$ cat config.mk
export PLATFORM = asap7
export DESIGN_NAME = fp8_to_fixed
export DESIGN_NICKNAME = d
export VERILOG_FILES = /design/src/rtl/fp_pkg.sv /design/src/rtl/fp_unpack.sv /design/src/rtl/fp8_to_fixed.sv
export SDC_FILE = /design/constraint.sdc
export NUM_CORES = 1
export LEC_CHECK = 0
export BUFFER_PORTS_ARGS = -buffer_cell BUFx2_ASAP7_75t_R
export CAP_MARGIN = 5
export CELL_PAD_IN_SITES_DETAIL_PLACEMENT = 1
export CELL_PAD_IN_SITES_GLOBAL_PLACEMENT = 2
export CORE_MARGIN = 2
export CORE_UTILIZATION = 33
export CORNER = BC
export CTS_BUF_LIST = BUFx16f_ASAP7_75t_R
export DETAILED_ROUTE_END_ITERATION = 10
export PLACE_DENSITY_LB_ADDON = 0.1
export SLEW_MARGIN = 40
export SYNTH_ARGS = -nofsm -noshare
export SYNTH_HDL_FRONTEND = slang
export SYNTH_HIERARCHICAL = 1
export SYNTH_MINIMUM_KEEP_SIZE = 0
export SYNTH_SLANG_ARGS = --single-unit
export TNS_END_PERCENT = 30
$ cat constraint.sdc
# times in ps, capacitances in fF
create_clock -name clk -period 360 [get_ports clk]
set_clock_uncertainty 20 [all_clocks]
set_input_delay 72 -clock clk [delete_from_list [all_inputs] [get_ports clk]]
set_output_delay 72 -clock clk [all_outputs]
set_load 0.5 [all_outputs]
$ cat src/rtl/fp_pkg.sv
// fp_pkg: shared minifloat types, rounding modes and exponent bias helper
package fp_pkg;
  typedef enum logic [0:0] {ROUND_NEAREST} round_t;
  typedef enum logic [2:0] {FP_ZERO, FP_SUB, FP_NORM, FP_INF, FP_NAN} fp_class_t;
  function automatic int bias(input int ew);
    return (1 << (ew - 1)) - 1;
  endfunction
endpackage

$ cat src/rtl/fp_unpack.sv
// fp_unpack: splits a minifloat into sign, class, effective exponent and significand
module fp_unpack
  import fp_pkg::*;
#(
  parameter int WIDTH     = 8,
  parameter int EXP_WIDTH = 5,
  parameter int MAN_WIDTH = 2
)(
  input  logic [WIDTH-1:0]     fp,
  output logic                 sign,
  output fp_class_t            cls,
  output logic [EXP_WIDTH-1:0] e_eff,
  output logic [MAN_WIDTH:0]   m
);
  logic [EXP_WIDTH-1:0] e;
  logic [MAN_WIDTH-1:0] f;
  logic e_zero, e_max;
  always_comb begin
    {sign, e, f} = fp;
    e_zero = ~|e;
    e_max = &e;
    cls = e_zero ? (|f ? FP_SUB : FP_ZERO) : e_max ? (|f ? FP_NAN : FP_INF) : FP_NORM;
    e_eff = e_zero ? EXP_WIDTH'(1) : e;
    m = {~e_zero, f};
  end
endmodule

$ cat src/rtl/fp8_to_fixed.sv
// fp8_to_fixed: iterative minifloat to signed fixed-point converter with RNE rounding and saturation
module fp8_to_fixed
  import fp_pkg::*;
#(
  parameter round_t ROUNDING  = ROUND_NEAREST,
  parameter int     WIDTH     = 8,
  parameter int     EXP_WIDTH = 5,
  parameter int     MAN_WIDTH = 2,
  parameter int     OUT_WIDTH = 16,
  parameter int     FRAC_BITS = 8
)(
  input  logic                 clk,
  input  logic                 rst,
  input  logic                 in_valid,
  output logic                 in_ready,
  input  logic [WIDTH-1:0]     fp_in,
  output logic                 out_valid,
  input  logic                 out_ready,
  output logic [OUT_WIDTH-1:0] fx_out,
  output logic [2:0]           flags
);
  localparam logic [1:0] IDLE = 2'd0, SHIFT = 2'd1, ROUND = 2'd2, DONE = 2'd3;
  localparam logic [OUT_WIDTH-1:0] LIM_POS = {1'b0, {(OUT_WIDTH-1){1'b1}}};
  localparam logic [OUT_WIDTH-1:0] LIM_NEG = {1'b1, {(OUT_WIDTH-1){1'b0}}};
  localparam int BIAS = bias(EXP_WIDTH);
  logic [1:0] state;
  logic [OUT_WIDTH-1:0] mag, lim, rnd;
  logic [15:0] cnt;
  logic sign, right, guard, sticky, ovf, round_up;
  logic u_sign;
  fp_class_t u_cls;
  logic [EXP_WIDTH-1:0] u_e;
  logic [MAN_WIDTH:0] u_m;
  int k;
  fp_unpack #(.WIDTH(WIDTH), .EXP_WIDTH(EXP_WIDTH), .MAN_WIDTH(MAN_WIDTH)) u_unpack (
    .fp(fp_in), .sign(u_sign), .cls(u_cls), .e_eff(u_e), .m(u_m)
  );
  always_comb begin
    k = int'(u_e) - BIAS - MAN_WIDTH + FRAC_BITS;
    lim = sign ? LIM_NEG : LIM_POS;
    round_up = ROUNDING == ROUND_NEAREST && !ovf && guard && (sticky || mag[0]);
    rnd = mag + OUT_WIDTH'(round_up);
  end
  assign in_ready = state == IDLE;
  assign out_valid = state == DONE;
  always_ff @(posedge clk) begin
    if (rst) begin
      state <= IDLE;
      fx_out <= '0;
      flags <= '0;
      mag <= '0;
      cnt <= '0;
      sign <= 1'b0;
      right <= 1'b0;
      guard <= 1'b0;
      sticky <= 1'b0;
      ovf <= 1'b0;
    end else begin
      case (state)
        IDLE: if (in_valid) begin
          sign <= u_sign;
          mag <= OUT_WIDTH'(u_m);
          cnt <= 16'(k < 0 ? -k : k);
          right <= k < 0;
          guard <= 1'b0;
          sticky <= 1'b0;
          ovf <= 1'b0;
          if (u_cls inside {FP_ZERO, FP_INF, FP_NAN}) begin
            fx_out <= u_cls == FP_INF ? (u_sign ? LIM_NEG : LIM_POS) : '0;
            flags <= {u_cls == FP_NAN, u_cls == FP_INF, 1'b0};
            state <= DONE;
          end else state <= k == 0 ? ROUND : SHIFT;
        end
        SHIFT: if (right) begin
          mag <= mag >> 1;
          guard <= mag[0];
          sticky <= sticky | guard;
          cnt <= cnt - 16'd1;
          state <= cnt == 16'd1 ? ROUND : SHIFT;
        end else if ({mag, 1'b0} > {1'b0, lim}) begin
          mag <= lim;
          ovf <= 1'b1;
          state <= ROUND;
        end else begin
          mag <= mag << 1;
          cnt <= cnt - 16'd1;
          state <= cnt == 16'd1 ? ROUND : SHIFT;
        end
        ROUND: begin
          fx_out <= sign ? -rnd : rnd;
          flags <= {1'b0, ovf, guard | sticky};
          state <= DONE;
        end
        DONE: if (out_ready) state <= IDLE;
      endcase
    end
  end
endmodule
==> results.md, run 1 <==
- Critical Path AT: 324 ps
- Vias in the first global route: about 4200
- Status: finished, final reports clean
- Skew-Pair Late Insertion Delay: 39 ps
- Clk buf depth: 2
- Reg2reg setup slack: 43 ps
- Share of layout cells above drive strength 1: 0.391
- Distinct cell type count after synthesis: 41
- Via count: ~4400
- CP endpoint: fx_out[13]$_SDFFE_PP0P_
- IO buf count: 32
- Die width: 17.6 um
- Routed WL per cell: 2.26 um
- Syn_nets: 503
- CP startpoint kind: flip-flop
- Worst R2R Path Depth: 7
- Core area: 179 um^2
- Final Hold Violating Endpoints: 0
- Max-Cap Viols: 0
- Compound-Gate Fraction of Synth Area: 0.309
- H-tree depth: 3
- Nets: 524
- Max-slew headroom: 0.691
- Top cells by area, synth: DFFHQNx1 28%, XNOR2x2 6.0%, BUFx2 4.4%, INVx1 4.3%, AO21x1 3.7%
- Max Clock Freq: around 3200 MHz
- Unrepaired setup endpoints after global routing: false
- Final setup fails: 0
- XOR/XNOR Fraction of Synth Area: 0.0817
- Final non-filler cell total: between 600 and 700
- Synth Flop Type: DFFHQNx1
- Post-synth ARST share: 0
- P per Cell Area: between 15000 and 20000 nW/um^2
- Area leader, netlist: DFFHQNx1
- CTS tree: built
- Adder-Cell Fraction of Synth Area: 0
- Place WS: 13.8 ps
- Yosys reg bits: between 50 and 60
- Initial Util: 0.341
- Final setup margin: between 40 and 50 ps
- IR Drop Worst-Case VDD: 5160 uV
- Slew Limit Fails: 0
- DRC Markers: 0
- Fin area: 69.0 um^2
- Largest net degree at the start of global routing: 26
- Mean Syn Cell Area: between 0.1 and 0.15 um^2
- RD Place Congestion: 0.551
- Final global-route overflow total: 0
- First-pass GRT wire length: between 2 and 2.5 mm
- Placed cell count: roughly 600
- Worst Hold Class: flip-flop to flip-flop
- Die Height: 17.6 um
- ANT cells: 0
- Fillers: 1076
- # rows: 49
- Mapped cell area: 61.2 um^2
- Area grow syn2layout: 12.7%
- Critical path capture point type: flip-flop
- Sequential fraction of the synthesis area: 0.276
- Reg2reg start: ovf$_SDFFE_PP0P_
- Commonest cells in the netlist: 60 x INVx1, 58 x DFFHQNx1, 37 x BUFx2, 26 x AO21x1, 25 x NOR2x1
- Tightest Pin Transition: 99.0 ps
- CTS Hold Buffers Added: 0
- Drt initial violations: 101
- Top Ports: 33
- Die area: ~310 um^2
- Setup TNS Final: 0 ps
- Final core occ: 0.385
- Final Cycle Share: 0.881
- Pleak: 44.3 nW
- Largest family of logic cells by synthesized area: compound AO/OA/AOI/OAI gates
- CTS resizes: 0
- CTS clk-pin slew, worst paths: 10 ps
- Period minus WS final: 317 ps
- TritonCTS Buffers: 9
- Post-route ant nets: 0
- Area share of the largest cell type after synthesis: 0.276
- Routed Wire Length: 1.39 mm
- CTS root buffer: BUFx16f
- Hpwl dp: about 1.1 mm
- Top-count cell post-synth: INVx1
- Critical path class: flip-flop to flip-flop
- Placed cell areas: around 65 um^2
- CP startpoint: ovf$_SDFFE_PP0P_
- Simple-gate portion of the synthesized area: 0.234
- Critical path peak fanout: 12
- YS warnings: 33
- All-Layer GR Usage: 0.0551
- First-pass iteration count of the detailed router: 3
- Worst reg2reg path endpoint: fx_out[13]$_SDFFE_PP0P_
- Gate Count Post-Synth: 491
- Vias per cell: 7.11
- Final Total Pwr: between 1 and 1.5 mW
- Worst path required time: 366 ps
- Hold_ws: between 20 and 25 ps
- Clock Sinks: 58
- Postcts setup bufs: 0
[kinds of logic after synthesis]
| logic type | Yosys count |
|---|---|
| simple gates | 153 |
| buf+inv | 104 |
| flops | 58 |
| xor+xnor | 31 |
| compound gates | 145 |
[layer usage]
| layer | share of wire | global-route usage | vias to the layer above | wire length (um) |
|---|---|---|---|---|
| M7 | 0 | 0 | - | 0 |
| M6 | 0 | 0 | 0 | 0 |
| M5 | 0.026 | 0.0184 | 2 | 36 |
| M4 | 0.047 | 0.0154 | 36 | 65 |
| M3 | 0.49 | 0.110 | 113 | 678 |
| M2 | 0.44 | 0.124 | 2434 | 609 |
| M1 | - | - | 1787 | - |
[report_power, final]
group / switching, mW / leakage, nW / total [mW] / internal (mW)
logic: 0.226 / 30.8 / 0.463 / 0.237
registers: 0.0437 / 9.46 / 0.361 / 0.317
clock network: 0.132 / 4.11 / 0.438 / 0.306
total: 0.401 / 44.3 / 1.26 / 0.861
[cell type report]
class / instances / area (um^2) / area share
sequential: 58 / 16.9 / 0.245
multi-input combinational: 329 / 38.3 / 0.554
inverter: 61 / 2.68 / 0.0389
clock buffer: 12 / 3.85 / 0.0558
timing repair buffer: 53 / 4.17 / 0.0604
clock inverter: 4 / 0.292 / 0.00422
tap: 98 / 2.86 / 0.0414
[registers in the layout, indices dropped and copies added, names as in the netlist]
name,flops
sign,1
fx_out,16
ovf,1
right,1
flags,3
cnt,16
guard,1
state,2
sticky,1
mag,16
[placed cells by master, fill, tap and decap left out, types with 19 or more instances in the layout]
cell,instances
DFFHQNx1,58
OR3x1,22
AO21x1,26
BUFx2,32
OA21x2,21
BUFx3,21
AND2x2,21
XNOR2x2,23
INVx1,61
NOR2x1,25
OA211x2,19
[worst max-delay path: stages (launching register included)]
cell and delay (ps):
DFFHQNx1 50, INVx2 14, OR5x1 58, OR5x1 50
AOI22x1 37, AO21x1 26, AND5x1 31, OR3x2 13
[worst min-delay path by stage]
stage | startpoint | end | slack [ps] | cells after the start
floorplan | fx_out[10]$_SDFFE_PP0P_ | fx_out[10]$_SDFFE_PP0P_ | 21 | 1
global placement | fx_out[12]$_SDFFE_PP0P_ | fx_out[12]$_SDFFE_PP0P_ | 22 | 1
detailed placement | fx_out[9]$_SDFFE_PP0P_ | fx_out[9]$_SDFFE_PP0P_ | 22 | 1
CTS | fx_out[11]$_SDFFE_PP0P_ | fx_out[11]$_SDFFE_PP0P_ | 23 | 1
global route | fx_out[11]$_SDFFE_PP0P_ | fx_out[11]$_SDFFE_PP0P_ | 23 | 1
finish | fx_out[11]$_SDFFE_PP0P_ | fx_out[11]$_SDFFE_PP0P_ | 22 | 1
No activity file was read; power rests on OpenSTA's default activity.
==> inputs of run 2 (changes only) <==
--- a/config.mk
+++ b/config.mk
@@ -18,7 +18,5 @@
 export SLEW_MARGIN = 40
 export SYNTH_ARGS = -nofsm -noshare
 export SYNTH_HDL_FRONTEND = slang
-export SYNTH_HIERARCHICAL = 1
-export SYNTH_MINIMUM_KEEP_SIZE = 0
 export SYNTH_SLANG_ARGS = --single-unit
 export TNS_END_PERCENT = 30
==> constraint.sdc (replaced) <==
# times in ps, capacitances in fF
create_clock -name clk -period 404 [get_ports clk]
set_clock_uncertainty 20 [all_clocks]
set_input_delay 80.8 -clock clk [delete_from_list [all_inputs] [get_ports clk]]
set_output_delay 80.8 -clock clk [all_outputs]
set_load 0.5 [all_outputs]
==> results.md, run 2 <==
- Place WS: 72.0 ps (+58.3 ps)
- Max-slew headroom: 0.604 (-0.0864)
- IR Drop Worst-Case VDD: 3680 uV (-29%)
- Synth Flop Type: DFFHQNx1
- First-pass iteration count of the detailed router: 4 (+1)
- ANT cells: 0 (unchanged)
- Top cells by area, synth: DFFHQNx1 28%, OA21x2 6.5%, XNOR2x2 5.5%, OA211x2 4.8%, OAI21x1 4.6%
- Hold Path Origin: fx_out[1]$_SDFFE_PP0P_
- Via count: 4391 (+0.43%)
- Worst Hold Class: flip-flop to flip-flop
- CTS resizes: 0 (unchanged)
- Drt initial violations: 97 (-4.0%)
- Post-synth ARST share: 0 (unchanged)
- CP startpoint kind: flip-flop
- Yosys reg bits: 58 (unchanged)
- Clk buf depth: 2 (unchanged)
- Most frequent cells in the layout: 58 x DFFHQNx1, 49 x INVx1, 39 x OA21x2
- Reg2reg setup slack: 81 ps (+38 ps)
- Final non-filler cell total: 600 (-2.4%)
- Setup TNS Final: 0 ps (unchanged)
- Skew-Pair Late Insertion Delay: 39 ps (about the same)
- WHS Path Cells: 1 (unchanged)
- Area leader, netlist: DFFHQNx1
- Placed cell areas: 62.8 um^2 (-3.3%)
- Final Hold Violating Endpoints: 0 (unchanged)
- Sequential fraction of the synthesis area: 0.277 (+0.000792)
- Final core occ: 0.373 (-0.0116)
- RD Place Congestion: 0.554 (+0.56%)
- Critical path capture point type: flip-flop
- Final Cycle Share: 0.801 (-0.0808)
- P per Cell Area: 15400 nW/um^2 (-16%)
- Max-Cap Viols: 0 (unchanged)
- Largest regs: cnt x16, fx_out x16, mag x16
- Critical Path AT: 331 ps (+7 ps)
- Core area: 179 um^2 (-0.40%)
- Area share of the largest cell type after synthesis: 0.277 (+0.000792)
- Postcts setup bufs: 0 (unchanged)
- Critical path class: flip-flop to flip-flop
- Clock Sinks: 58 (unchanged)
- Period minus WS final: 323 ps (+6.15 ps)
- Reg2reg start: mag[3]$_SDFFE_PP0P_
- Mapped cell area: 61.0 um^2 (-0.29%)
- Worst reg2reg path endpoint: cnt[10]$_SDFFE_PP0P_
- Share of layout cells above drive strength 1: 0.382 (-0.00825)
- Largest net degree at the start of global routing: 28 (+7.7%)
- Gate Count Post-Synth: 495 (+0.81%)
- Final global-route overflow total: 0 (unchanged)
- CTS Hold Buffers Added: 0 (unchanged)
- Area grow syn2layout: 9.22%
- TritonCTS Buffers: 9 (unchanged)
- Initial Util: 0.342 (+0.000385)
- YS warnings: 1 (-97%)
- Syn_nets: 507 (+0.80%)
- All-Layer GR Usage: 0.0557 (+0.000611)
- Hpwl dp: 1.03 mm (-2.1%)
- Die area: 310 um^2 (-0.22%)
- H-tree depth: 3 (unchanged)
- Post-route ant nets: 0 (unchanged)
- Worst path required time: 412 ps (+45 ps)
- Mean Syn Cell Area: 0.123 um^2 (-1.1%)
- Routed Wire Length: 1.40 mm (+0.65%)
- Routed WL per cell: 2.33 um (+3.2%)
- Pleak: 43.0 nW (-3.1%)
- Unrepaired setup endpoints after global routing: false
- Final Total Pwr: 1.03 mW (-19%)
- Most common cell after layout, fill and taps aside: DFFHQNx1
- DRC Markers: 0 (unchanged)
- Top Ports: 33 (unchanged)
- Max Clock Freq: 3090 MHz (-1.9%)
- Distinct cell type count after synthesis: 45 (+9.8%)
- Nets: 509 (-2.9%)
- Status: finished, final reports clean
- Hold Path End: fx_out[1]$_SDFFE_PP0P_
- Final setup margin: 80.5 ps (+37.9 ps)
- Slew Limit Fails: 0 (unchanged)
- Placed cell count: 584 (-2.5%)
- CTS tree: built
- Fillers: 1058 (-1.7%)
- Critical path peak fanout: 20 (+8)
- Die Height: 17.6 um (-0.11%)
- # rows: 49 (unchanged)
- Fin area: 66.7 um^2 (-3.4%)
- IO buf count: 32 (unchanged)
- Final setup fails: 0 (unchanged)
- CTS clk-pin slew, worst paths: 8 ps (-2 ps)
- Commonest cells in the netlist: 58 x DFFHQNx1, 49 x INVx1, 39 x OA21x2, 38 x BUFx2
- CTS root buffer: BUFx16f
- Hold_ws: 20.4 ps (-1.98 ps)
- Tightest Pin Transition: 127 ps (+27.6 ps)
- Top-count cell post-synth: DFFHQNx1
- Vias in the first global route: 4104 (-3.2%)
- Die width: 17.6 um (-0.11%)
- Vias per cell: 7.32 (+2.9%)
- First-pass GRT wire length: 2.21 mm (+0.27%)
- Worst R2R Path Depth: 7 (unchanged)
==> run 2: cell count changes in the layout (fill, tap and decap cells not counted), sizes merged, moves of 10 or more <==
cell,previous run,this run
OAI21,13,24
OA22,13,1
NAND2,16,26
OA21,21,39
INV,65,55
BUF,65,50
==> run 2: cell type report <==
class | instances | area (um^2) | area share
multi-input combinational | 339 | 37.8 | 0.568
sequential | 58 | 16.9 | 0.254
clock buffer | 11 | 3.53 | 0.0529
timing repair buffer | 39 | 2.95 | 0.0442
tap | 98 | 2.86 | 0.0429
inverter | 50 | 2.20 | 0.0330
clock inverter | 5 | 0.379 | 0.00569
==> run 2: cell families after synthesis <==
| logic type | count (synthesis) | share of synthesized area |
|---|---|---|
| flops | 58 | 0.277 |
| simple gates | 153 | 0.239 |
| fa+ha+maj | 1 | 0.00215 |
| buf+inv | 98 | 0.103 |
| compound gates | 159 | 0.311 |
| xor+xnor | 26 | 0.0683 |
==> run 2: power breakdown <==
group / total [mW] / switching (mW) / internal (mW)
Combinational: 0.344 / 0.169 / 0.175
Sequential: 0.313 / 0.0386 / 0.274
Clock: 0.370 / 0.118 / 0.252
==> run 2: how the worst max path moves through the flow <==
stage	startpoint	end	slack [ps]	depth (start not counted)
after floorplan	fp_in[4]	fx_out[3]$_SDFFE_PP0P_	104	8
after global placement	fp_in[4]	fx_out[13]$_SDFFE_PP0P_	75	9
after detailed placement	fp_in[4]	fx_out[13]$_SDFFE_PP0P_	72	9
after CTS	state[1]$_SDFFE_PP0P_	fx_out[12]$_SDFFE_PP0P_	81	7
after global routing	state[1]$_SDFFE_PP0P_	fx_out[12]$_SDFFE_PP0P_	66	7
final	mag[3]$_SDFFE_PP0P_	cnt[10]$_SDFFE_PP0P_	81	7
==> run 2: critical path, cell delays in order, from the launching register on <==
cell and delay [ps]:
DFFHQNx1 64, AND4x1 28, AND5x1 33, AO21x1 22
AO21x1 58, AND5x1 43, XNOR2x2 23, AND2x2 14
==> run 2: per-layer routing <==
metal  track usage  up-vias  wire length [um]
M1               -     1755                 -
M2           0.141     2463               666
M3           0.101      142               630
M4          0.0129       31                65
M5          0.0165        0                35
M6               0        0                 0
M7               0        -                 0
